File: config.mk
export PLATFORM = asap7
export DESIGN_NAME = fetch_queue
export DESIGN_NICKNAME = d
export VERILOG_FILES = /design/src/rtl/fetch_queue.sv
export SDC_FILE = /design/constraint.sdc
export NUM_CORES = 1
export LEC_CHECK = 0
export BUFFER_PORTS_ARGS = -buffer_cell BUFx2_ASAP7_75t_R
export CORE_MARGIN = 3
export CORE_UTILIZATION = 51
export CORNER = BC
export CTS_BUF_LIST = BUFx8_ASAP7_75t_R BUFx16f_ASAP7_75t_R
export CTS_CLUSTER_SIZE = 14
export DETAILED_ROUTE_END_ITERATION = 7
export PLACE_DENSITY = 0.7
export SYNTH_ARGS = -nofsm -noshare
export SYNTH_HDL_FRONTEND = slang
export SYNTH_SLANG_ARGS = --single-unit
File: constraint.sdc
# times in ps, capacitances in fF
create_clock -name clk_i -period 260 [get_ports clk_i]
set_clock_uncertainty 15 [all_clocks]
set_input_delay 26 -clock clk_i [delete_from_list [all_inputs] [get_ports clk_i]]
set_output_delay 26 -clock clk_i [all_outputs]
set_load 5 [all_outputs]
File: src/rtl/fetch_queue.sv
// Instruction-fetch front end: owns the fetch PC, drives the instruction memory and buffers {pc, instr} pairs in a FIFO.
// Optional FETCH_QUEUE_BYPASS_EN presents the current fetch on deq_* when the queue is empty in RUN.
module fetch_queue #(
  parameter int              XLEN     = 32,
  parameter int              DEPTH    = 4,
  parameter logic [XLEN-1:0] RESET_PC = '0,
  parameter int              PC_STEP  = 4
) (
  input  logic                       clk_i,
  input  logic                       rst_i,
  input  logic                       start_i,
  input  logic                       redirect_i,
  input  logic [XLEN-1:0]            redirect_pc_i,
  output logic [XLEN-1:0]            imem_addr_o,
  output logic                       imem_req_o,
  input  logic [XLEN-1:0]            imem_instr_i,
  output logic                       deq_valid_o,
  output logic [XLEN-1:0]            deq_pc_o,
  output logic [XLEN-1:0]            deq_instr_o,
  input  logic                       deq_ready_i,
  output logic [$clog2(DEPTH+1)-1:0] count_o,
  output logic                       dbg_state_o
);

  localparam int PW = $clog2(DEPTH);
  localparam int CW = $clog2(DEPTH+1);
  localparam logic [XLEN-1:0] STEP = XLEN'(PC_STEP);
  localparam logic [CW-1:0]   FULL = CW'(DEPTH);

  // Handshakes (valid/ready): a transfer happens on an edge where valid and ready
  // are both high; valid never depends on ready, and ready may be asserted freely.
  typedef enum logic {ST_IDLE = 1'b0, ST_RUN = 1'b1} state_t;

  state_t          r_state;
  logic [XLEN-1:0] r_pc;
  logic [XLEN-1:0] r_mem_pc    [DEPTH];
  logic [XLEN-1:0] r_mem_instr [DEPTH];
  logic [PW-1:0]   r_wptr;
  logic [PW-1:0]   r_rptr;
  logic [CW-1:0]   r_count;
  logic [XLEN-1:0] r_head_pc;
  logic [XLEN-1:0] r_head_instr;

  logic            w_run;
  logic            w_bypass;
  logic            w_deq_valid;
  logic            w_deq;
  logic            w_enq;
  logic            w_wr;
  logic            w_pop;
  logic            w_flush;
  logic [CW-1:0]   w_count_next;
  logic [CW-1:0]   w_count_after_pop;
  logic [PW-1:0]   w_rptr_next;
  logic [XLEN-1:0] w_head_pc_next;
  logic [XLEN-1:0] w_head_instr_next;

  assign w_run = (r_state == ST_RUN);

`ifdef FETCH_QUEUE_BYPASS_EN
  assign w_bypass = w_run & (r_count == '0) & ~redirect_i;
`else
  assign w_bypass = 1'b0;
`endif

  assign w_deq_valid = (r_count != '0) | w_bypass;
  assign w_deq       = w_deq_valid & deq_ready_i;
  assign w_enq       = w_run & ~redirect_i & ((r_count != FULL) | w_deq);
  // A bypassed fetch is consumed straight from the memory and never written.
  assign w_wr        = w_enq & ~(w_bypass & deq_ready_i);
  assign w_pop       = w_deq & ~w_bypass;
  assign w_flush     = w_run & redirect_i;

  assign w_count_after_pop = r_count - CW'(w_pop);

  always_comb begin
    w_count_next      = w_count_after_pop + CW'(w_wr);
    w_rptr_next       = r_rptr + PW'(w_pop);
    w_head_pc_next    = r_head_pc;
    w_head_instr_next = r_head_instr;
    if (w_flush) begin
      w_count_next = '0;
      w_rptr_next  = '0;
    end else if (w_count_next != '0) begin
      // Queue drains to empty before this write: the new head is the incoming word.
      if (w_count_after_pop == '0) begin
        w_head_pc_next    = r_pc;
        w_head_instr_next = imem_instr_i;
      end else begin
        w_head_pc_next    = r_mem_pc[w_rptr_next];
        w_head_instr_next = r_mem_instr[w_rptr_next];
      end
    end
  end

  always_ff @(posedge clk_i) begin
    if (rst_i) begin
      r_state      <= ST_IDLE;
      r_pc         <= RESET_PC;
      r_wptr       <= '0;
      r_rptr       <= '0;
      r_count      <= '0;
      r_head_pc    <= '0;
      r_head_instr <= '0;
    end else begin
      case (r_state)
        ST_IDLE: if (start_i) r_state <= ST_RUN;
        default: r_state <= ST_RUN;
      endcase
      r_count      <= w_count_next;
      r_rptr       <= w_rptr_next;
      r_head_pc    <= w_head_pc_next;
      r_head_instr <= w_head_instr_next;
      if (w_flush) begin
        r_wptr <= '0;
        r_pc   <= redirect_pc_i & ~XLEN'(1);
      end else begin
        if (w_wr)  r_wptr <= r_wptr + PW'(1);
        if (w_enq) r_pc   <= r_pc + STEP;
      end
    end
  end

  always_ff @(posedge clk_i) begin
    if (w_wr) begin
      r_mem_pc[r_wptr]    <= r_pc;
      r_mem_instr[r_wptr] <= imem_instr_i;
    end
  end

  assign imem_addr_o = r_pc;
  assign imem_req_o  = w_enq;
  assign deq_valid_o = w_deq_valid;
  assign count_o     = r_count;
  assign dbg_state_o = r_state;

`ifdef FETCH_QUEUE_BYPASS_EN
  assign deq_pc_o    = w_bypass ? r_pc : r_head_pc;
  assign deq_instr_o = w_bypass ? imem_instr_i : r_head_instr;
`else
  assign deq_pc_o    = r_head_pc;
  assign deq_instr_o = r_head_instr;
`endif

endmodule

==> flow_metrics.py, run 1 <==
metrics = {
    "run": {
        "cap_violations": 0,
    },
    "grt": {
        "grt_pass1_vias": 17226,
        "grt_max_degree": 63,
        "grt_util_all_layers": 0.09077,
        "grt_overflow_total": 0,
        "grt_pass1_wl_um": 9269,
    },
    "detailed_routing": {
        "drc": 0,
        "ant_nets": 0,
        "wl_per_cell_um": 2.478,
        "wl_um": 6096,
        "num_vias": 19025,
        "drtIter0Drc": 305,
        "viasPerCell": 7.734,
        "first_pass_iters": 4,
    },
    "place": {
        "place_congestion": 0.5669,
        "dp_hpwl_um": 3860,
        "placed_area_sq_um": 256.4,
        "io_buffers": 167,
    },
    "clock_tree": {
        "clk_latency_ps": 76,
        "htreeDepth": 1,
        "path_clk_slew_ps": 11,
        "numCtsBuffers": 29,
        "cts.sinks": 354,
        "cts_tree": "built",
        "clk_path_buf_depth": 3,
        "cts-root-buf": "BUFx8",
    },
    "synth": {
        "synthCells": 1876,
        "synth_cell_types": 32,
        "synth_top_flop_cell": "DFFHQNx1",
        "synth_common_cells": "DFFHQNx1, OA21x2, AND3x1, AO21x1, BUFx2",
        "syn_area_per_cell_sq_um": 0.1302,
        "synth_area_sq_um": 244.2,
        "synth_warnings": 1,
        "yosys.area.top_type": "DFFHQNx1",
        "ys_seq_area_frac": 0.4226,
        "ys_seq_elements": 354,
        "synth_top_area_frac": 0.4226,
        "netlist_top_cells_area": "DFFHQNx1, OA21x2, OAI21x1, AND3x1, AO21x1",
        "yosysMostFrequentCell": "DFFHQNx1",
        "synthArstFlopShare": 0,
    },
    "setup_path": {
        "max_stage_delay_ps": 53,
        "path_class": "register to register",
        "cp_max_fo": 9,
        "crit_arrival_ps": 306,
        "worstPathRequired_ps": 311,
        "crit_path_start_kind": "register",
        "critPathCaptureType": "register",
        "slowest_stage": "OR5x2",
        "crit_path_frequent_cell": "BUFx2",
        "path_cells": "OR5x1 -> OR5x2 -> OR2x2 -> OAI21x1 -> BUFx2 -> AND4x1 -> BUFx2",
    },
    "die": {
        "die_x_um": 27.88,
        "fp-row-count": 80,
        "start_util": 0.5183,
        "core-area_sq_um": 471.2,
        "dieArea_sq_um": 777.5,
        "ioPinCount": 171,
        "die_h_um": 27.88,
    },
    "sta": {
        "tightest_slew_ps": 99.03,
        "setup_violations": 0,
        "rsz0062_at_grt": "false",
        "tns_ps": 0,
        "timing.final.crit_share": 0.9803,
        "min_period_ps": 254.9,
        "max_freq_ghz": 3.924,
        "hold_viol": 0,
        "relSlewSlack": 0.6905,
        "final_max_slew_viol_count": 0,
    },
    "finish": {
        "synthToLayoutAreaGrowth_pct": 18.43,
        "n_fill_cell": 2310,
        "antenna_cells": 0,
        "fin_area_sq_um": 289.3,
        "fin_nets": 2369,
        "drive_gt1_frac": 0.4374,
        "multi_input_area_sq_um": 122.8,
        "seq_area_sq_um": 103.3,
    },
    "pwr": {
        "power_density_nw_per_um2": 20540,
        "p_leak_nw": 192.4,
        "ir_drop_mv": 11.76,
    },
    "status": {
        "status": "complete, no violations",
    },
    "worst_hold_path": {
        "hp-class": "input port to register",
    },
}
cell type report:
cell class	instances	area share
Multi-Input combinational cell	1236	0.4244
Clock buffer	29	0.03065
Inverter	107	0.01623
Sequential cell	354	0.3570
Timing Repair Buffer	570	0.1543
Clock inverter	2	0.001008
Tie cell	2	0.0003024
Tap cell	160	0.01613
state kept, by name, summed over array words and instances (netlist names):
register	flops
r_mem_pc	124
dbg_state_o	1
imem_addr_o	31
count_o	3
r_mem_instr	128
r_wptr	2
deq_pc_o	31
r_rptr	2
deq_instr_o	32
final timing paths:
| check | endpoint | slack (ps) | start | cells after the start |
|---|---|---|---|---|
| hold reg to reg | deq_pc_o[3] | 29 | deq_pc_o[3] | 2 |
| setup / recovery | imem_addr_o[31] | 5 | imem_addr_o[13] | 7 |
| hold / removal | r_mem_instr[2][14] | 3 | imem_instr_i[14] | 6 |
| setup reg to reg | imem_addr_o[31] | 5 | imem_addr_o[13] | 7 |
per-stage QoR:
stage	cells	setup WS, ps	total power, mW	hold WS [ps]	utilization
finish	2460	5.130	5.942	2.922	0.6138
CTS	2460	1.554	5.947	0.03372	0.6136
global placement	2107	12.54	4.086	28.28	0.5442
global route	2460	0.6558	6.089	1.225	0.6138
floorplan	1877	11.44	3.933	14.58	-
detailed placement	2107	8.828	4.098	28.25	0.5442
critical path: cells and delay by family (launching register included):
family                 cells  cell delay [ps]
AOI/OAI and AO/OA          1               12
buffers and inverters      2               28
DFF                        1               42
and+or+nand+nor            4              145
layout by cell type, fill, tap and decap left out, types with 3 or more instances in the layout:
cell type | Yosys | routed
AND2x2 | 15 | 15
AND3x1 | 149 | 143
AND3x2 | 1 | 7
AO21x1 | 143 | 142
AO32x1 | 68 | 68
AOI211x1 | 4 | 4
AOI21x1 | 9 | 9
BUFx16f | 0 | 26
BUFx2 | 142 | 485
BUFx3 | 32 | 53
BUFx6f | 3 | 31
BUFx8 | 0 | 3
DFFHQNx1 | 354 | 352
INVx1 | 106 | 106
NAND2x1 | 132 | 132
NOR2x1 | 133 | 133
OA211x2 | 14 | 14
OA21x2 | 337 | 337
OA31x2 | 3 | 3
OAI21x1 | 140 | 140
OR2x2 | 5 | 5
OR3x1 | 31 | 30
OR4x1 | 22 | 18
OR4x2 | 0 | 4
OR5x1 | 9 | 8
XNOR2x2 | 12 | 12
per-layer routing:
layer	GRT usage	up-vias	wire length, um
M1	-	7325	-
M2	0.2136	10420	2350
M3	0.1812	1130	2874
M4	0.02675	150	682
M5	0.01836	0	189
M6	0	0	0
M7	0	-	0
where the power goes:
group,internal (mW),switching (mW)
Combinational,0.778,0.560
Clock,0.984,0.772
Sequential,2.62,0.229
Total,4.38,1.56
logic make-up (layout without fill, tap and decap cells):
| group | Yosys count | count (layout) | share of synthesized area |
|---|---|---|---|
| buf+inv | 285 | 708 | 0.07533 |
| flops | 354 | 354 | 0.4226 |
| xor+xnor | 13 | 13 | 0.008536 |
| simple gates | 503 | 503 | 0.1839 |
| compound gates | 720 | 720 | 0.3094 |
| other cells | 1 | 2 | 0.0001791 |
what timing repair did:
action                                  CTS  global route
gates resized for setup                   1             6
endpoints found under the setup margin    1             6
setup buffers                             3             0
hold buffers                            319             0
hold endpoints to repair                198             0
pin swaps                                 0             2
Note: power is estimated with default switching activity, not from simulation.
==> run 2: changes to the inputs <==
==> constraint.sdc (replaced) <==
# times in ps, capacitances in fF
create_clock -name clk_i -period 320 [get_ports clk_i]
set_clock_uncertainty 15 [all_clocks]
set_input_delay 32 -clock clk_i [delete_from_list [all_inputs] [get_ports clk_i]]
set_output_delay 32 -clock clk_i [all_outputs]
set_load 5 [all_outputs]
==> flow_metrics.py, run 2 (synthesis results as in run 1) <==
metrics = {
    "clock_tree": {
        "cts-root-buf": "BUFx8",
        "clk_latency_ps": 77,
        "cts_tree": "built",
        "post-cts-setup-buffers": 0,
        "clk_path_buf_depth": 3,
        "cts.sinks": 354,
        "numCtsBuffers": 29,
        "htreeDepth": 1,
        "path_clk_slew_ps": 11,
    },
    "detailed_routing": {
        "drtIter0Drc": 354,
        "wl_per_cell_um": 2.516,
        "first_pass_iters": 4,
        "wl_um": 6055,
        "viasPerCell": 7.762,
        "drc": 0,
        "ant_nets": 0,
        "num_vias": 18684,
    },
    "pwr": {
        "power_density_nw_per_um2": 16870,
        "total_power_mw": 4.805,
        "ir_drop_mv": 10.66,
        "p_leak_nw": 188.2,
    },
    "place": {
        "place_congestion": 0.5711,
        "dp_cells": 2088,
        "io_buffers": 167,
        "dp_hpwl_um": 3824,
    },
    "die": {
        "die_x_um": 27.88,
        "core-area_sq_um": 471.2,
        "die_h_um": 27.88,
        "start_util": 0.5183,
        "fp-row-count": 80,
        "dieArea_sq_um": 777.5,
        "ioPinCount": 171,
    },
    "finish": {
        "mostFrequentLayoutCell": "BUFx2",
        "antenna_cells": 0,
        "synthToLayoutAreaGrowth_pct": 16.61,
        "n_fill_cell": 2351,
        "final_core_utilization": 0.6044,
        "max_flop_register": "r_mem_instr",
        "fin_cells": 2407,
        "drive_gt1_frac": 0.4228,
        "fin_nets": 2316,
        "mostFrequentLayoutCells": "BUFx2, DFFHQNx1, OA21x2",
        "largest_reg_flops": 128,
    },
    "setup_path": {
        "worstPathRequired_ps": 273,
        "slowest_stage": "DFFHQNx1",
        "max_stage_delay_ps": 58,
        "path_cells": "AND2x2 -> AOI211x1 -> BUFx3 -> BUFx2",
        "crit_arrival_ps": 235,
        "critPathCaptureType": "primary output",
        "worstRegToRegCells": 8,
        "cp_max_fo": 9,
        "regToRegStartpoint": "count_o[0]",
        "crit_path_start_kind": "register",
        "path_class": "register to primary output",
        "timing.rr.end": "imem_addr_o[27]",
        "r2r_slack_ps": 39,
    },
    "sta": {
        "setup_violations": 0,
        "tightest_slew_ps": 146.3,
        "final_max_slew_viol_count": 0,
        "relSlewSlack": 0.5428,
        "max_freq_ghz": 3.544,
        "hold_viol": 0,
        "min_period_ps": 282.2,
        "timing.final.crit_share": 0.8818,
        "rsz0062_at_grt": "false",
        "tns_ps": 0,
    },
    "worst_hold_path": {
        "whs_endpoint": "imem_addr_o[14]",
        "hp-start": "redirect_pc_i[14]",
        "min_delay_path_depth": 6,
        "hp-class": "input port to register",
    },
    "grt": {
        "grt_pass1_vias": 16845,
        "grt_overflow_total": 0,
        "grt_pass1_wl_um": 9235,
        "grt_max_degree": 63,
        "grt_util_all_layers": 0.09048,
    },
    "status": {
        "status": "complete, no violations",
    },
    "run": {
        "cap_violations": 0,
    },
}
-- run 2: changes by cell type in the layout (fill, tap and decap cells not counted), sizes merged --
cell  before  now
BUF      599  546
-- run 2: area by class of cell --
type,instances,area [sq um],area share
tap,160,4.666,0.01638
clock buffer,29,8.865,0.03113
sequential,354,103.2,0.3624
timing repair buffer,517,40.23,0.1412
multi-input combinational,1236,122.7,0.4310
inverter,107,4.695,0.01648
clock inverter,2,0.2916,0.001024
tie,2,0.08748,0.0003072
-- run 2: worst max path at each step --
| stage | start | end | slack [ps] | depth (start not counted) |
|---|---|---|---|---|
| 4_1_cts | count_o[0] | imem_req_o | 33 | 4 |
| 2_1_floorplan | count_o[0] | deq_pc_o[30] | 71 | 10 |
| 3_3_place_gp | count_o[0] | deq_pc_o[21] | 49 | 6 |
| 3_5_place_dp | count_o[0] | deq_pc_o[21] | 46 | 6 |
| 5_1_grt | count_o[0] | imem_req_o | 25 | 4 |
| 6_report | count_o[0] | imem_req_o | 38 | 4 |
-- run 2: report_power, final --
| group | switching [mW] | leakage (nW) | internal, mW |
|---|---|---|---|
| clock | 0.624 | 9.20 | 0.801 |
| sequential | 0.188 | 54.1 | 2.13 |
| combinational | 0.447 | 125 | 0.617 |
-- run 2: layer usage --
| metal | routed length, um | vias up | track usage |
|---|---|---|---|
| M7 | 0 | - | 0 |
| M6 | 0 | 0 | 0 |
| M5 | 173 | 0 | 0.01688 |
| M4 | 703 | 158 | 0.02809 |
| M3 | 2838 | 1134 | 0.1778 |
| M2 | 2340 | 10173 | 0.2164 |
| M1 | - | 7219 | - |
-- run 2: per-stage QoR --
| step | hold slack, ps | setup WS [ps] | cell area [sq um] |
|---|---|---|---|
| 6_report | 5.191 | 37.84 | 284.8 |
| 5_1_grt | 1.728 | 24.89 | 284.8 |
| 4_1_cts | 0.3673 | 32.64 | 284.8 |
| 3_5_place_dp | 28.38 | 45.67 | 254.7 |
| 3_3_place_gp | 28.41 | 48.68 | 254.7 |
| 2_1_floorplan | 20.58 | 71.44 | 244.3 |
-- run 2: timing repair --
item / in CTS / in global routing
endpoints found under the setup margin: 0 / 0
resized for setup: 0 / 0
endpoints found under the hold margin: 197 / 0
hold buffers: 288 / 0
-- run 2: worst max-delay path, delay by kind of cell, from the launching register on --
kind,cells,cell delay (ps)
buffers and inverters,2,50
AO/OA/AOI/OAI,1,21
flip-flops,1,58
AND/OR/NAND/NOR,1,30
==> run 3: changes to the inputs <==
--- a/config.mk
+++ b/config.mk
@@ -13,6 +13,7 @@
 export CTS_CLUSTER_SIZE = 14
 export DETAILED_ROUTE_END_ITERATION = 7
 export PLACE_DENSITY = 0.7
+export REMOVE_ABC_BUFFERS = 1
 export SYNTH_ARGS = -nofsm -noshare
 export SYNTH_HDL_FRONTEND = slang
 export SYNTH_SLANG_ARGS = --single-unit
==> flow_metrics.py, run 3 (synthesis results as in run 1) <==
metrics = {
    "sta": {
        "min_period_ps": 295.1,
        "final_max_slew_viol_count": 0,
        "tns_ps": 0,
        "tightest_slew_ps": 123.0,
        "max_freq_ghz": 3.389,
        "relSlewSlack": 0.6158,
        "rsz0062_at_grt": "false",
        "timing.final.crit_share": 0.9221,
        "hold_ws_ps": 4.352,
        "worst_slack_ps": 24.94,
        "setup_violations": 0,
        "hold_viol": 0,
    },
    "grt": {
        "grt_util_all_layers": 0.09088,
        "grt_pass1_wl_um": 9279,
        "grtUsagem4": 0.03429,
        "grt_use_m2": 0.2092,
        "grt_pass1_vias": 17172,
        "grt_use_m3": 0.1832,
        "grt_max_degree": 72,
        "grt_overflow_total": 0,
        "busiest_layer": "M2",
    },
    "pwr": {
        "power.share.clock": 0.294,
        "ir_drop_mv": 12.01,
        "internal_power_mw": 3.533,
        "power_density_nw_per_um2": 16860,
        "p_leak_nw": 187.4,
        "pwr-share-comb": 0.222,
        "swShare": 0.2610,
        "switchingPower_mw": 1.248,
        "p_seq_frac": 0.484,
    },
    "die": {
        "core-area_sq_um": 471.2,
        "fp-row-count": 80,
        "die_x_um": 27.88,
        "die_h_um": 27.88,
        "dieArea_sq_um": 777.5,
        "start_util": 0.5183,
        "ioPinCount": 171,
    },
    "finish": {
        "max_flop_register": "r_mem_instr",
        "fin_cells": 2390,
        "seq_area_sq_um": 103.2,
        "mostFrequentLayoutCells": "BUFx2, DFFHQNx1, OA21x2",
        "n_fill_cell": 2352,
        "mostFrequentLayoutCell": "BUFx2",
        "synthToLayoutAreaGrowth_pct": 16.11,
        "antenna_cells": 0,
        "fin_area_sq_um": 283.6,
        "fin_nets": 2300,
        "drive_gt1_frac": 0.4184,
        "multi_input_area_sq_um": 122.7,
        "largest_reg_flops": 128,
    },
    "clock_tree": {
        "numCtsBuffers": 29,
        "clk_latency_ps": 75,
        "htreeDepth": 1,
        "path_clk_slew_ps": 12,
        "cts.sinks": 354,
        "post_cts_resized": 0,
        "cts_tree": "built",
        "cts-root-buf": "BUFx8",
        "clk_path_buf_depth": 3,
    },
    "setup_path": {
        "cp_top_family": "buffers and inverters",
        "worstPathRequired_ps": 368,
        "path_cells": "AND2x2 -> AOI211x1 -> BUFx3 -> AND3x2 -> BUFx6f -> NOR2x1 -> AO21x1 -> BUFx2",
        "path_class": "register to register",
        "r2r_slack_ps": 25,
        "crit_arrival_ps": 343,
        "max_stage_delay_ps": 59,
        "regToRegStartpoint": "count_o[0]",
        "critPathCaptureType": "register",
        "cp_max_fo": 64,
        "crit_start": "count_o[0]",
        "critPathBufInv": 3,
        "slowest_stage": "DFFHQNx1",
        "crit_path_start_kind": "register",
    },
    "detailed_routing": {
        "drc": 0,
        "drtIter0Drc": 319,
        "ant_nets": 0,
        "viasPerCell": 7.803,
        "first_pass_iters": 4,
        "wl_um": 6059,
        "num_vias": 18648,
        "wl_per_cell_um": 2.535,
    },
    "place": {
        "io_buffers": 167,
        "placed_area_sq_um": 253.8,
        "dp_slack_ps": 48.37,
        "dp_cells": 2075,
        "place_congestion": 0.5486,
        "dp_hpwl_um": 3685,
    },
    "worst_hold_path": {
        "hp-start": "redirect_pc_i[27]",
        "hp-class": "input port to register",
    },
    "run": {
        "cap_violations": 0,
    },
    "status": {
        "status": "complete, no violations",
    },
}
## run 3: cell count changes in the layout (fill, tap and decap cells not counted)
cell and change:
INVx8 -1, BUFx6f -1, BUFx2 -3, BUFx24 +1, BUFx3 -13
## run 3: power by group through the flow
stage / combinational [mW] / sequential, mW / clock, mW
finish: 1.06 / 2.31 / 1.41
global route: 1.11 / 2.33 / 1.47
CTS: 1.06 / 2.32 / 1.42
detailed placement: 0.961 / 2.36 / 0
global placement: 0.955 / 2.36 / 0
floorplan: 0.856 / 2.35 / 0
## run 3: layer usage
metal / up-vias / share of wire / routed length, um
M7: - / 0 / 0
M6: 0 / 0 / 0
M5: 0 / 0.023 / 137
M4: 137 / 0.12 / 740
M3: 1107 / 0.48 / 2890
M2: 10218 / 0.38 / 2291
M1: 7186 / - / -
## run 3: worst reg2reg max path, stage delays in order, from the launching register on
cell      delay, ps
DFFHQNx1         59
AND2x2           30
AOI211x1         21
BUFx3            27
AND3x2           23
BUFx6f           30
NOR2x1           45
AO21x1           18
BUFx2            14
## run 3: layout make-up
cell class	count	area share
inverters	107	0.01655
clock buffers	29	0.03126
tie cells	2	0.0003085
repair buffers	501	0.1381
multi-input cells	1236	0.4328
clock inverters	1	0.0005141
flip-flops and latches	354	0.3640
well taps	160	0.01645
## run 3: worst paths after layout
check,endpoint,cells after the start
min reg2reg,deq_instr_o[23],2
max reg2reg,r_mem_instr[3][2],8
min,imem_addr_o[27],5
max,r_mem_instr[3][2],8
## run 3: per-stage QoR
step / utilization / total power [mW]
after floorplan: - / 3.201
after global placement: 0.5386 / 3.314
after detailed placement: 0.5386 / 3.323
after CTS: 0.6018 / 4.789
after global routing: 0.6018 / 4.900
final: 0.6018 / 4.781
## run 3: repair_timing
action,4_1_cts,5_1_grt
endpoints found under the hold margin,196,0
hold buffers,285,0
setup buffers,0,0
